File: src/rtl/alu_pkg.sv
// alu_pkg: ALU operation codes and FSM states shared by alu_seq and the ALU control unit
package alu_pkg;

    typedef enum logic [3:0] {
        ALU_ADD  = 4'd0,
        ALU_SUB  = 4'd1,
        ALU_SLL  = 4'd2,
        ALU_SLT  = 4'd3,
        ALU_SLTU = 4'd4,
        ALU_XOR  = 4'd5,
        ALU_SRL  = 4'd6,
        ALU_SRA  = 4'd7,
        ALU_OR   = 4'd8,
        ALU_AND  = 4'd9,
        ALU_MUL  = 4'd10
    } alu_type_e;

    typedef enum logic [1:0] {
        ST_IDLE,
        ST_BUSY,
        ST_DONE
    } state_e;

    function automatic logic is_shift(input logic [3:0] op);
        return (op == ALU_SLL) || (op == ALU_SRL) || (op == ALU_SRA);
    endfunction

endpackage

File: src/rtl/alu_seq_if.sv
// alu_seq_if: request/response handshake bundle between an ALU requester (master) and alu_seq (slave)
interface alu_seq_if #(
    parameter int DATA_W = 32
) ();

    logic              in_valid;
    logic              in_ready;
    logic [3:0]        ALUType;
    logic [DATA_W-1:0] src1;
    logic [DATA_W-1:0] src2;
    logic              out_valid;
    logic              out_ready;
    logic [DATA_W-1:0] result;
    logic              zero;

    modport master (
        output in_valid, ALUType, src1, src2, out_ready,
        input  in_ready, out_valid, result, zero
    );

    modport slave (
        input  in_valid, ALUType, src1, src2, out_ready,
        output in_ready, out_valid, result, zero
    );

endinterface

File: src/rtl/alu_seq_shift.sv
// alu_seq_shift: one iteration of the shift (and, with ALU_SEQ_MUL_EN, shift-add multiply) datapath
module alu_seq_shift
    import alu_pkg::*;
#(
    parameter int DATA_W = 32
) (
    input  logic [3:0]        i_op,
    input  logic [DATA_W-1:0] i_a,
`ifdef ALU_SEQ_MUL_EN
    input  logic [DATA_W-1:0] i_b,
    input  logic [DATA_W-1:0] i_acc,
    output logic [DATA_W-1:0] o_b,
    output logic [DATA_W-1:0] o_acc,
`endif
    output logic [DATA_W-1:0] o_a
);

    // Move the working operand one bit; SRA keeps the sign bit, SLL and MUL shift the multiplicand left
    always_comb begin
        o_a = (i_op == ALU_SRL) ? {1'b0, i_a[DATA_W-1:1]} :
              (i_op == ALU_SRA) ? {i_a[DATA_W-1], i_a[DATA_W-1:1]} :
                                  {i_a[DATA_W-2:0], 1'b0};
`ifdef ALU_SEQ_MUL_EN
        o_b   = {1'b0, i_b[DATA_W-1:1]};
        o_acc = i_b[0] ? i_acc + i_a : i_acc;
`endif
    end

endmodule

File: src/rtl/alu_seq.sv
// alu_seq: handshaked ALU; single-cycle logic ops, bit-serial shifts, optional multiply via ALU_SEQ_MUL_EN
module alu_seq
    import alu_pkg::*;
#(
    parameter int DATA_W = 32
) (
    input logic      clk,
    input logic      rst,
    alu_seq_if.slave bus
);

    localparam int SHAMT_W = $clog2(DATA_W);
    localparam int CNT_W   = $clog2(DATA_W + 1);

    state_e            r_state;
    state_e            w_next;
    logic [3:0]        r_op;
    logic [DATA_W-1:0] r_a;
    logic [DATA_W-1:0] r_result;
    logic              r_zero;
    logic [CNT_W-1:0]  r_cnt;
    logic [DATA_W-1:0] w_comb;
    logic [DATA_W-1:0] w_step_a;
    logic [DATA_W-1:0] w_final;
    logic [CNT_W-1:0]  w_cnt_init;
    logic [SHAMT_W-1:0] w_shamt;
    logic              w_accept;
    logic              w_iter;
    logic              w_last;
    logic              w_is_mul;
`ifdef ALU_SEQ_MUL_EN
    logic [DATA_W-1:0] r_b;
    logic [DATA_W-1:0] r_acc;
    logic [DATA_W-1:0] w_step_b;
    logic [DATA_W-1:0] w_step_acc;
`endif

    assign w_shamt = bus.src2[SHAMT_W-1:0];
`ifdef ALU_SEQ_MUL_EN
    assign w_is_mul = bus.ALUType == ALU_MUL;
    assign w_final  = (r_op == ALU_MUL) ? w_step_acc : w_step_a;
`else
    assign w_is_mul = 1'b0;
    assign w_final  = w_step_a;
`endif
    assign w_iter     = w_is_mul || (is_shift(bus.ALUType) && (w_shamt != '0));
    assign w_cnt_init = w_is_mul ? CNT_W'(DATA_W) : CNT_W'(w_shamt);
    assign w_accept   = bus.in_valid && (r_state == ST_IDLE);
    assign w_last     = r_cnt == CNT_W'(1);
    assign bus.result = r_result;
    assign bus.zero   = r_zero;

    alu_seq_shift #(.DATA_W(DATA_W)) u_shift (
        .i_op  (r_op),
        .i_a   (r_a),
`ifdef ALU_SEQ_MUL_EN
        .i_b   (r_b),
        .i_acc (r_acc),
        .o_b   (w_step_b),
        .o_acc (w_step_acc),
`endif
        .o_a   (w_step_a)
    );

    // Single-cycle result; zero-amount shifts pass src1 through, unknown codes give 0
    always_comb begin
        w_comb = '0;
        case (bus.ALUType)
            ALU_ADD:                   w_comb = bus.src1 + bus.src2;
            ALU_SUB:                   w_comb = bus.src1 - bus.src2;
            ALU_SLT:                   w_comb = DATA_W'($signed(bus.src1) < $signed(bus.src2));
            ALU_SLTU:                  w_comb = DATA_W'(bus.src1 < bus.src2);
            ALU_XOR:                   w_comb = bus.src1 ^ bus.src2;
            ALU_OR:                    w_comb = bus.src1 | bus.src2;
            ALU_AND:                   w_comb = bus.src1 & bus.src2;
            ALU_SLL, ALU_SRL, ALU_SRA: w_comb = bus.src1;
            default:                   w_comb = '0;
        endcase
    end

    // Next state and handshake outputs; DONE never bypasses back to accepting in the same cycle
    always_comb begin
        w_next        = r_state;
        bus.in_ready  = r_state == ST_IDLE;
        bus.out_valid = r_state == ST_DONE;
        case (r_state)
            ST_IDLE: w_next = bus.in_valid ? (w_iter ? ST_BUSY : ST_DONE) : ST_IDLE;
            ST_BUSY: w_next = w_last ? ST_DONE : ST_BUSY;
            ST_DONE: w_next = bus.out_ready ? ST_IDLE : ST_DONE;
            default: w_next = ST_IDLE;
        endcase
    end

    // State register
    always_ff @(posedge clk) begin
        if (rst) r_state <= ST_IDLE;
        else     r_state <= w_next;
    end

    // Operand latch on accept, one iteration per BUSY cycle, result captured only on entry to DONE
    always_ff @(posedge clk) begin
        if (rst) begin
            r_op     <= '0;
            r_a      <= '0;
            r_cnt    <= '0;
            r_result <= '0;
            r_zero   <= 1'b0;
`ifdef ALU_SEQ_MUL_EN
            r_b      <= '0;
            r_acc    <= '0;
`endif
        end else if (w_accept) begin
            r_op  <= bus.ALUType;
            r_a   <= bus.src1;
            r_cnt <= w_cnt_init;
`ifdef ALU_SEQ_MUL_EN
            r_b   <= bus.src2;
            r_acc <= '0;
`endif
            if (!w_iter) begin
                r_result <= w_comb;
                r_zero   <= w_comb == '0;
            end
        end else if (r_state == ST_BUSY) begin
            r_a   <= w_step_a;
            r_cnt <= r_cnt - CNT_W'(1);
`ifdef ALU_SEQ_MUL_EN
            r_b   <= w_step_b;
            r_acc <= w_step_acc;
`endif
            if (w_last) begin
                r_result <= w_final;
                r_zero   <= w_final == '0;
            end
        end
    end

endmodule

File: src/flat_wrapper.sv
// flat-port wrapper written by rule: the top's interface ports become plain ports
module alu_seq_flat import alu_pkg::*;
#(
    parameter int DATA_W = 32
)
  (clk, rst, bus_in_valid, bus_ALUType, bus_src1, bus_src2, bus_out_ready, bus_in_ready, bus_out_valid, bus_result, bus_zero);
  alu_seq_if #(.DATA_W(DATA_W)) bus_i ();
  input logic clk;
  input logic rst;
  input wire logic [$bits(bus_i.in_valid)-1:0] bus_in_valid;
  input wire logic [$bits(bus_i.ALUType)-1:0] bus_ALUType;
  input wire logic [$bits(bus_i.src1)-1:0] bus_src1;
  input wire logic [$bits(bus_i.src2)-1:0] bus_src2;
  input wire logic [$bits(bus_i.out_ready)-1:0] bus_out_ready;
  output wire logic [$bits(bus_i.in_ready)-1:0] bus_in_ready;
  output wire logic [$bits(bus_i.out_valid)-1:0] bus_out_valid;
  output wire logic [$bits(bus_i.result)-1:0] bus_result;
  output wire logic [$bits(bus_i.zero)-1:0] bus_zero;
  assign bus_i.in_valid = bus_in_valid;
  assign bus_i.ALUType = bus_ALUType;
  assign bus_i.src1 = bus_src1;
  assign bus_i.src2 = bus_src2;
  assign bus_i.out_ready = bus_out_ready;
  assign bus_in_ready = bus_i.in_ready;
  assign bus_out_valid = bus_i.out_valid;
  assign bus_result = bus_i.result;
  assign bus_zero = bus_i.zero;
  alu_seq #(.DATA_W(DATA_W)) u_core (.clk(clk), .rst(rst), .bus(bus_i));
endmodule
File: config.mk
export PLATFORM = asap7
export DESIGN_NAME = alu_seq_flat
export DESIGN_NICKNAME = d
export VERILOG_FILES = /design/src/rtl/alu_pkg.sv /design/src/rtl/alu_seq_if.sv /design/src/rtl/alu_seq_shift.sv /design/src/rtl/alu_seq.sv /design/src/flat_wrapper.sv
export SDC_FILE = /design/constraint.sdc
export NUM_CORES = 1
export LEC_CHECK = 0
export BUFFER_PORTS_ARGS = -buffer_cell BUFx3_ASAP7_75t_R
export CELL_PAD_IN_SITES_DETAIL_PLACEMENT = 1
export CELL_PAD_IN_SITES_GLOBAL_PLACEMENT = 1
export CORE_ASPECT_RATIO = 0.8
export CORE_MARGIN = 1
export CORE_UTILIZATION = 49
export CORNER = BC
export DETAILED_ROUTE_END_ITERATION = 12
export PLACE_DENSITY_LB_ADDON = 0.05
export SLEW_MARGIN = 25
export SYNTH_ARGS = -nofsm -noshare
export SYNTH_HDL_FRONTEND = slang
export SYNTH_SLANG_ARGS = --single-unit
File: constraint.sdc
# times in ps, capacitances in fF
create_clock -name clk -period 390 [get_ports clk]
set_input_delay 58.5 -clock clk [delete_from_list [all_inputs] [get_ports clk]]
set_output_delay 58.5 -clock clk [all_outputs]
set_load 2 [all_outputs]
* After elaboration in Yosys (flattened, before gate mapping)
Index checks and enable logic that the tools add are counted.
** Operators by class
- $add $sub $neg :: 3
- $lt $le $gt $ge :: 2
- Eq/ne operators :: 15
- Mux-type cells :: 20
- Bitwise gates (word level) :: 3
- Reductions and logical operators :: 13
** Operators by type and width (number)
- 2-to-1 mux 32 bit :: 8
- one-hot mux 32 bit (8 select lines) :: 1
- zero test 32 bit :: 2
- less-than comparator 32 bit :: 2
- adder 32 bit :: 1
- bitwise AND 32 bit :: 1
- OR 32 bit :: 1
- subtractor 32 bit :: 1
- bitwise XOR 32 bit :: 1
- equality test 4 x 3 -> 1 bit (second input constant) :: 6
- 2-to-1 mux 6 bit :: 2
- equality test 4 x 2 -> 1 bit (second input constant) :: 2
- equality test 4 bit (second input constant) :: 2
- 2-to-1 mux 2 bit :: 4
- equality test 6 x 1 -> 1 bit (second input constant) :: 1
- one-hot mux 2 bit (3 select lines) :: 1
- subtractor 6 x 1 -> 6 bit (second input constant) :: 1
- nonzero test 5 bit :: 1
- equality test 4 x 1 -> 1 bit (second input constant) :: 1
- zero test 4 bit :: 1
- 2-to-1 mux 1 bit :: 4
- nonzero test 2 bit :: 2
- AND reduction 3 bit :: 1
- OR reduction 3 bit :: 1
- 6 further kinds :: 8
** Storage, ports and cells
- Register bits :: 77
- Input port bits :: 72

* Longest topological paths before layout
Gate-level depths: netlist (run 1).
- Depth in word-level cells :: 7
- Mapped depth :: 15
- Depth with buffers taken out :: 13

* By module
A second synthesis (run 1) with hierarchy kept.
** Unflattened totals
- Cells, all modules :: 1499
- Area total of the unflattened synthesis :: 167.058 um2
** By module, submodules not included
- alu_seq :: instances 1, cells each 1421, area an instance 158.601 um2, sequential area each 22.453 um2
- alu_seq_shift :: instances 1, cells each 78, area an instance 8.456 um2, sequential area each 0.000 um2

* Least setup slack after synthesis (run 1)
No wires, ideal clock.
- Kind :: input -> register
- Start point :: input bus_src1[0]
- End point :: register u_core.r_zero, in the netlist u_core.bus.zero
- Library setup time :: 15.2 ps
- Arrival :: 356.1 ps
- Required time :: 374.8 ps
- Path slack :: 18.7 ps
- Stages on the path :: 15
- Cells stage by stage :: BUFx2 -> INVx1 -> AND2x2 -> FAx1 -> MAJx2 -> OA21x2 -> AO221x1 -> BUFx2 -> XNOR2x2 -> OA221x2 -> AND3x1 -> AND5x1 -> AND5x1 -> AO31x2 -> OA211x2
** Between the ends
- Cells in the longest elaborated chain, start to end :: 5
** Ends and longest elaborated chain
- from (decl) :: RTL line flat_wrapper.sv:12 : input wire logic [$bits(bus_i.src1)-1:0] bus_src1;
- subtractor 32 bit, or another cell as far along :: RTL line alu_seq.sv:70 : ALU_SUB: w_comb = bus.src1 - bus.src2;
- one-hot mux 32 bit (8 select lines) * :: RTL line alu_seq.sv:68 : case (bus.ALUType)
- zero test 32 bit * :: RTL line alu_seq.sv:122 : r_zero <= w_comb == '0;
- 2-to-1 mux 1 bit * :: RTL line alu_seq.sv:120 : if (!w_iter) begin
- 2-to-1 mux 1 bit * :: RTL line alu_seq.sv:112 : end else if (w_accept) begin
- to (signal assigned) :: RTL line alu_seq.sv:107 : r_zero <= 1'b0;
- to (signal assigned) :: RTL line alu_seq.sv:122
- to (signal assigned) :: RTL line alu_seq.sv:133 : r_zero <= w_final == '0;
- to (decl) :: RTL line alu_seq.sv:20 : logic r_zero;
Mark *: on every way between the ends. The rest lies on a longest branch, timed or not. The select of a mux whose other input is x is not followed.
A chain may end at the register's enable or synchronous reset.

* Final worst setup path (run 1)
Ends and elaborated chain as after synthesis.

==> impl_metrics.py, run 1 <==
metrics = {
    "synthesis": {
        "async_reset_ff_frac": 0,
        "ys_seq_area_frac": 0.127,
        "synth.area.top_cells": "DFFHQNx1 13%, AND2x2 9.4%, AO21x1 7.9%, OA211x2 4.8%, XNOR2x2 4.6%",
        "synth-main-ff-cell": "DFFHQNx1",
        "synth_common_cells": "189 x AND2x2, 159 x AO21x1, 124 x INVx1",
        "yosysTopAreaCell": "DFFHQNx1",
        "yosysWarnings": 1,
        "netlist_instances": 1549,
        "synth_area_um2": 176,
        "synth_area_per_cell_um2": 0.114,
        "ys_types": 51,
        "syn-num-nets": 1623,
        "synth_top_area_frac": 0.127,
        "yosysMostFrequentCell": "AND2x2",
        "ys_seq_elements": 77,
    },
    "timing": {
        "fin_crit_sh": 0.842,
        "final_hold_viol_count": 0,
        "rsz0062_at_grt": "no",
        "fin_tns_setup_ps": 0,
        "finalSetupViolations": 0,
        "skew_ps": 2.97,
        "finalMaxSlewViolations": 0,
        "max_freq_mhz": 3050,
        "finalCriticalPeriod_ps": 328,
        "hold_ws_ps": 33.7,
        "finalWorstSetupSlack_ps": 61.7,
        "slew_headroom": 0.475,
        "tightestPinTransition_ps": 168,
    },
    "global_route": {
        "grt_max_degree": 48,
        "grt_use_total": 0.147,
        "grt.busiest_layer": "M2",
        "grt_remaining_overflow": 0,
        "grt_pass1_wl_um": 8090,
        "use_m3": 0.274,
        "grt_pass1_vias": 13600,
        "use_m4": 0.0375,
        "grt_use_m2": 0.388,
    },
    "clock_network": {
        "clk_pin_slew_ps": 18,
        "cts.sinks": 77,
        "cts-resized-gates": 0,
        "clock_path_buffers": 2,
        "hold_buffers": 0,
        "tritoncts": "built",
        "post-cts-setup-buffers": 0,
        "cts_buffers": 9,
        "cts_root_buf": "BUFx4",
        "htree_levels": 3,
        "clock_latency_ps": 49,
    },
    "detailed_routing": {
        "first_pass_iters": 5,
        "antenna_left": 0,
        "route.m3.wl_um": 2520,
        "routed_wl_um": 5570,
        "vias_per_cell": 9.27,
        "wl_per_cell_um": 3.25,
        "dr_wl_m4_um": 739,
        "drtIter0Drc": 464,
        "drcViolationCount": 0,
        "wl_m2_um": 2220,
        "vias": 15900,
    },
    "placement": {
        "numPortBuffers": 106,
        "globalplace.congestion": 0.635,
        "place_ws_ps": 8.61,
        "hpwl_um": 4410,
    },
    "cells_and_area": {
        "drive_gt1_frac": 0.438,
        "multi_input_area_um2": 137,
        "nFillCells": 2618,
        "regArea_um2": 22.5,
        "nets": 1657,
        "area_growth_syn_to_layout_pct": 5.22,
        "antennaDiodeCount": 0,
    },
    "setup_path": {
        "required_ps": 430,
        "r2r_slack_ps": 89,
        "crit_chain": "BUFx3 -> INVx1 -> AND2x2 -> FAx1 -> MAJx2 -> OA21x2 -> AO221x1 -> XNOR2x2 -> OA221x2 -> AND3x1 -> AND5x1 -> AND5x1 -> AO31x2 -> OA211x2",
        "crit_buf_inv": 2,
        "slowest_stage": "AO221x1",
        "startpoint_type": "primary input",
        "cp_max_fo": 7,
        "worstPathArrival_ps": 369,
        "setup.worst_path.class": "in2reg",
        "crit_family": "compound AO/OA/AOI/OAI gates",
        "end_kind": "flip-flop",
        "slowest_delay_ps": 37,
        "cpMostUsedCell": "AND5x1",
    },
    "hold_path": {
        "hold_class": "in2reg",
    },
    "die": {
        "die_h_um": 19.0,
        "core-area_um2": 354,
        "die_area_um2": 440,
        "die_x_um": 23.2,
        "top_level_ports": 107,
        "start_util": 0.497,
        "num_rows": 62,
    },
    "run": {
        "cap_violations": 0,
    },
    "power": {
        "ir_drop_uv": 7700,
        "p_per_area_mw_per_mm2": 7650,
        "p_leak_nw": 124,
    },
    "outcome": {
        "status": "finished, final reports clean",
    },
}
## flip-flops by register name, summed over array words and instances, names as in the netlist
name / count
u_core.bus.result: 32
u_core.r_a: 32
u_core.r_cnt: 6
u_core.r_op: 4
u_core.r_state: 2
u_core.bus.zero: 1
## worst reg2reg max path, stage delays in order, from the launching register on
cell,delay [ps]
DFFHQNx1,40
INVx1,11
OR3x1,13
BUFx3,39
AO21x1,52
AND4x1,25
INVx1,6
OR5x1,26
OR4x1,28
NAND2x1,12
AO31x2,22
OA211x2,19
## kinds of logic (layout without fill, tap and decap cells)
family / Yosys count / count (layout) / synth area share
AO/OA/AOI/OAI: 545 / 545 / 0.384
AND/OR/NAND/NOR: 524 / 524 / 0.273
buffers and inverters: 259 / 298 / 0.0939
XOR/XNOR: 83 / 83 / 0.0760
flip-flops: 77 / 77 / 0.127
adder cells (fa/ha/maj): 61 / 61 / 0.0462
## stage by stage
stage | util | instances | area (µm²) | total power, mW
finish | 0.523 | 1712 | 185 | 1.42
global route | 0.523 | 1712 | 185 | 1.45
CTS | 0.523 | 1712 | 185 | 1.41
detailed placement | 0.516 | 1696 | 183 | 1.12
global placement | 0.516 | 1696 | 183 | 1.12
floorplan | - | 1549 | 176 | 1.00
## cell usage in the layout, fill, tap and decap left out, types with 38 or more instances in the layout
cell,n
AND2x2,189
AO21x1,159
BUFx3,153
INVx1,124
NAND2x1,83
DFFHQNx1,77
OA211x2,72
AOI21x1,61
MAJx2,59
AND3x1,58
OA21x2,54
NOR2x1,52
XNOR2x2,51
AO221x1,42
AND4x1,40
OR3x1,38
## power by group
group / switching [mW] / internal [mW] / leakage, nW
combinational: 0.404 / 0.363 / 109
clock: 0.117 / 0.180 / 2.42
sequential: 0.0214 / 0.332 / 12.5
## final cells by class
cell class / count / area share
clock buffer: 14 / 0.0137
clock inverter: 2 / 0.000786
inverter: 125 / 0.0296
multi-input combinational: 1213 / 0.740
sequential: 77 / 0.121
tap: 124 / 0.0195
timing repair buffer: 157 / 0.0753
## path summary, 6_finish.rpt
check / start / end / cells after the start
setup / recovery: bus_src1[0] / u_core.bus.zero / 14
hold / removal: rst / u_core.r_cnt[2] / 2
setup reg to reg: u_core.r_op[3] / u_core.bus.zero / 11
hold reg to reg: u_core.bus.result[17] / u_core.bus.result[17] / 1
## routing by layer
| metal | share of wire | vias up |
|---|---|---|
| M7 | 0 | - |
| M6 | 0 | 0 |
| M5 | 0.016 | 0 |
| M4 | 0.13 | 104 |
| M3 | 0.45 | 1147 |
| M2 | 0.40 | 8940 |
| M1 | - | 5687 |
Power figures use the tool's default switching activity.
==> inputs of run 2 (changes only) <==
- CORE_UTILIZATION: 49 -> 44
- clock period: 390 -> 270 ps (I/O delays scaled with it)
==> impl_metrics.py, run 2 (synthesis gave the netlist of run 1 again) <==
metrics = {
    "setup_path": {
        "crit_buf_inv": 3,
        "required_ps": 302,
        "end_kind": "flip-flop",
        "slowest_delay_ps": 31,
        "worstPathArrival_ps": 327,
        "startpoint_type": "primary input",
        "slowest_stage": "AND5x2",
        "crit_chain": "BUFx6f -> XOR2x2 -> AND4x1 -> AOI211x1 -> BUFx3 -> OA222x2 -> BUFx3 -> NAND3x1 -> AO32x1 -> AND5x2 -> AND5x2 -> AO31x2 -> OA211x2",
        "cp_max_fo": 4,
        "setup.worst_path.class": "in2reg",
        "crit_family": "compound AO/OA/AOI/OAI gates",
    },
    "cells_and_area": {
        "most-common-layout-cells": "463 x BUFx3, 182 x AND2x2, 156 x AO21x1",
        "nets": 2029,
        "area_growth_syn_to_layout_pct": 27.0,
        "final_common_cell": "BUFx3",
        "drive_gt1_frac": 0.554,
        "nFillCells": 3104,
        "antennaDiodeCount": 0,
        "finalInstanceArea_um2": 224,
    },
    "global_route": {
        "grt_use_total": 0.148,
        "grt_pass1_vias": 15500,
        "grt_max_degree": 48,
        "grt_remaining_overflow": 0,
        "grt_pass1_wl_um": 8900,
    },
    "die": {
        "die_x_um": 24.4,
        "die_area_um2": 485,
        "top_level_ports": 107,
        "start_util": 0.444,
        "num_rows": 66,
        "core-area_um2": 397,
        "die_h_um": 19.9,
    },
    "placement": {
        "numPortBuffers": 106,
        "place_ws_ps": -92.5,
        "placed_area_um2": 216,
        "hpwl_um": 4990,
        "globalplace.congestion": 0.628,
    },
    "hold_path": {
        "hold_class": "in2reg",
    },
    "timing": {
        "final_hold_viol_count": 0,
        "tightestPinTransition_ps": 103,
        "fin_crit_sh": 1.09,
        "skew_ps": 3.69,
        "finalMaxSlewViolations": 0,
        "max_freq_mhz": 3400,
        "finalSetupViolations": 10,
        "slew_headroom": 0.679,
        "finalWorstSetupSlack_ps": -24.2,
        "rsz0062_at_grt": "yes",
        "finalCriticalPeriod_ps": 294,
    },
    "clock_network": {
        "tritoncts": "built",
        "clock_latency_ps": 43,
        "cts_root_buf": "BUFx8",
        "clk_pin_slew_ps": 13,
        "htree_levels": 3,
        "hold_buffers": 0,
        "cts_buffers": 9,
        "clock_path_buffers": 2,
        "cts.sinks": 77,
    },
    "outcome": {
        "violations": "setup timing",
        "status": "finished with violations",
    },
    "detailed_routing": {
        "antenna_left": 0,
        "vias": 17400,
        "wl_per_cell_um": 2.89,
        "vias_per_cell": 8.30,
        "drcViolationCount": 0,
        "drtIter0Drc": 344,
        "routed_wl_um": 6040,
        "first_pass_iters": 6,
    },
    "run": {
        "cap_violations": 0,
    },
    "power": {
        "ir_drop_uv": 5100,
        "p_per_area_mw_per_mm2": 10400,
        "p_leak_nw": 158,
    },
}
run 2: changes by cell type in the layout (fill, tap and decap cells not counted), sizes merged:
cell and change:
BUF +372, INV -1
run 2: cell type report:
cell class / count / area (µm²) / area share
sequential: 77 / 22.5 / 0.100
clock buffer: 14 / 2.71 / 0.0121
tap: 132 / 3.85 / 0.0172
multi-input combinational: 1213 / 138 / 0.619
inverter: 125 / 5.72 / 0.0255
clock inverter: 1 / 0.0729 / 0.000326
timing repair buffer: 529 / 50.6 / 0.226
run 2: routing by layer:
| metal | track usage | vias up | routed length, µm |
|---|---|---|---|
| M7 | 0 | - | 0 |
| M6 | 0 | 0 | 0 |
| M5 | 0.0188 | 2 | 118 |
| M4 | 0.0274 | 114 | 642 |
| M3 | 0.299 | 1138 | 2880 |
| M2 | 0.370 | 9670 | 2400 |
| M1 | - | 6430 | - |
run 2: report_power, final:
part           total [mW]  internal, mW  leakage, nW  switching, mW
clock               0.434         0.269         2.51          0.165
sequential          0.513         0.483         12.5         0.0299
combinational        1.38         0.736          143          0.646
total                2.33          1.49          158          0.841
run 2: stage by stage:
stage,util,TNS (ps),hold WS (ps),cells,power (mW)
floorplan,-,-266,39.0,1549,1.46
global placement,0.544,-1265,40.4,2059,1.85
detailed placement,0.544,-1343,40.3,2059,1.86
CTS,0.561,-52.6,23.1,2088,2.32
global route,0.563,-122,24.9,2091,2.39
finish,0.563,-89.7,25.2,2091,2.33
run 2: repair_timing:
action | in CTS | in global routing
gates cloned | 1 | 0
resized for setup | 80 | 5
endpoints found under the setup margin | 19 | 14
pin swaps | 50 | 29
setup buffers | 13 | 5
run 2: worst paths after layout:
| kind | startpoint | end | slack, ps | cells after the start |
|---|---|---|---|---|
| max | bus_src1[6] | u_core.bus.zero | -24 | 13 |
| min | rst | u_core.r_cnt[2] | 25 | 2 |
| max reg2reg | u_core.r_op[1] | u_core.bus.zero | -7 | 11 |
| min reg2reg | u_core.bus.result[20] | u_core.bus.result[20] | 41 | 1 |
==> inputs of run 3 (changes only) <==
- CORE_UTILIZATION: 44 -> 52
- MAX_ROUTING_LAYER: default -> M5
- clock period: 270 -> 380 ps (I/O delays scaled with it)
==> impl_metrics.py, run 3 (synthesis gave the netlist of run 1 again) <==
metrics = {
    "detailed_routing": {
        "wl_per_cell_um": 3.18,
        "vias_per_cell": 9.18,
        "antenna_left": 0,
        "first_pass_iters": 4,
        "routed_wl_um": 5460,
        "drcViolationCount": 0,
        "dr_wl_m4_um": 704,
        "wl_m2_um": 2170,
        "route.m3.wl_um": 2480,
        "drtIter0Drc": 519,
        "vias": 15700,
    },
    "hold_path": {
        "holdCritStartpoint": "rst",
        "hold_depth": 2,
        "hold_class": "in2reg",
    },
    "clock_network": {
        "htree_levels": 3,
        "clock_path_buffers": 2,
        "hold_buffers": 0,
        "clk_pin_slew_ps": 19,
        "cts.sinks": 77,
        "cts-resized-gates": 0,
        "clock_latency_ps": 49,
        "post-cts-setup-buffers": 0,
        "cts_root_buf": "BUFx4",
        "tritoncts": "built",
        "cts_buffers": 9,
    },
    "die": {
        "num_rows": 60,
        "top_level_ports": 107,
        "die_area_um2": 417,
        "die_x_um": 22.6,
        "start_util": 0.530,
        "core-area_um2": 332,
        "die_h_um": 18.5,
    },
    "cells_and_area": {
        "antennaDiodeCount": 0,
        "final_common_cell": "AND2x2",
        "area_growth_syn_to_layout_pct": 5.19,
        "drive_gt1_frac": 0.440,
        "most-common-layout-cells": "189 x AND2x2, 159 x AO21x1, 159 x BUFx3",
        "finish.utilization": 0.558,
        "nets": 1666,
        "finalInstanceArea_um2": 185,
    },
    "placement": {
        "globalplace.congestion": 0.718,
        "numPortBuffers": 106,
        "placed_area_um2": 184,
        "hpwl_um": 4330,
    },
    "timing": {
        "final_hold_viol_count": 0,
        "finalSetupViolations": 0,
        "tightestPinTransition_ps": 137,
        "fin_tns_setup_ps": 0,
        "finalCriticalPeriod_ps": 328,
        "skew_ps": 3.84,
        "slew_headroom": 0.573,
        "max_freq_mhz": 3050,
        "finalMaxSlewViolations": 0,
        "rsz0062_at_grt": "no",
        "fin_crit_sh": 0.863,
        "hold_ws_ps": 31.7,
    },
    "global_route": {
        "grt_use_total": 0.200,
        "grt_pass1_vias": 13800,
        "grt_use_m2": 0.397,
        "grt_remaining_overflow": 0,
        "use_m4": 0.0380,
        "grt_pass1_wl_um": 8070,
        "grt_max_degree": 49,
        "use_m3": 0.293,
        "grt.busiest_layer": "M2",
    },
    "power": {
        "p_leak_nw": 124,
        "netSwitchingFraction": 0.404,
        "power_frac_clock": 0.160,
        "p_per_area_mw_per_mm2": 7420,
        "pwr-share-seq": 0.264,
        "netSwitchingPower_uw": 555,
        "power.internal_uw": 820,
        "ir_drop_uv": 4420,
        "power_mw": 1.38,
        "comb_power_share": 0.575,
    },
    "setup_path": {
        "worstSetupStartpoint": "bus_src1[0]",
        "worstPathArrival_ps": 367,
        "cp_max_fo": 7,
        "required_ps": 419,
        "end_kind": "flip-flop",
        "reg2regPathDepth": 7,
        "startpoint_type": "primary input",
        "setup.worst_path.class": "in2reg",
        "reg2reg_from": "u_core.r_state[1]",
    },
    "outcome": {
        "status": "finished, final reports clean",
    },
    "run": {
        "cap_violations": 0,
    },
}
-- run 3: cell types whose count changed in the layout (fill, tap and decap cells not counted), sizes merged --
cell and delta:
INV +3, BUF -366
-- run 3: worst max-delay path, cell delays in order --
cell and delay [ps]:
BUFx3 13, INVx1 9, AND2x2 17, FAx1 20, MAJx2 27, OA21x2 18
AO221x1 38, XNOR2x2 28, OA221x2 18, AND3x1 18, AND5x1 30, AND5x1 34
AO31x2 18, OA211x2 19
-- run 3: power by group through the flow --
stage / Clock, mW / Combinational (mW) / Sequential (mW)
after global placement: 0 / 0.776 / 0.374
after global routing: 0.230 / 0.815 / 0.365
after CTS: 0.221 / 0.783 / 0.363
after floorplan: 0 / 0.655 / 0.371
final: 0.221 / 0.791 / 0.363
after detailed placement: 0 / 0.781 / 0.374
-- run 3: cell type report --
cell class              count  area (µm²)
clock buffers              11        1.43
repair buffers            166        14.9
fillers                  2567         147
well taps                 120        3.50
multi-input cells        1213         137
inverters                 125        5.48
clock inverters             4       0.365
flip-flops and latches     77        22.5
-- run 3: worst paths after layout --
kind,to,slack (ps)
setup / recovery,u_core.bus.zero,52
hold / removal,u_core.r_cnt[2],32
setup reg to reg,u_core.r_a[4],70
hold reg to reg,u_core.bus.result[20],40
-- run 3: metrics by stage --
| stage | setup WS (ps) | cells |
|---|---|---|
| after floorplan | 10.2 | 1549 |
| after global placement | 4.84 | 1701 |
| after detailed placement | 0.583 | 1701 |
| after CTS | 56.0 | 1716 |
| after global routing | 47.5 | 1716 |
| final | 51.9 | 1716 |
-- run 3: metal layers --
metal	up-vias	share of wire
M1	5706	-
M2	8778	0.40
M3	1144	0.46
M4	120	0.13
M5	0	0.019
M6	0	0
M7	-	0
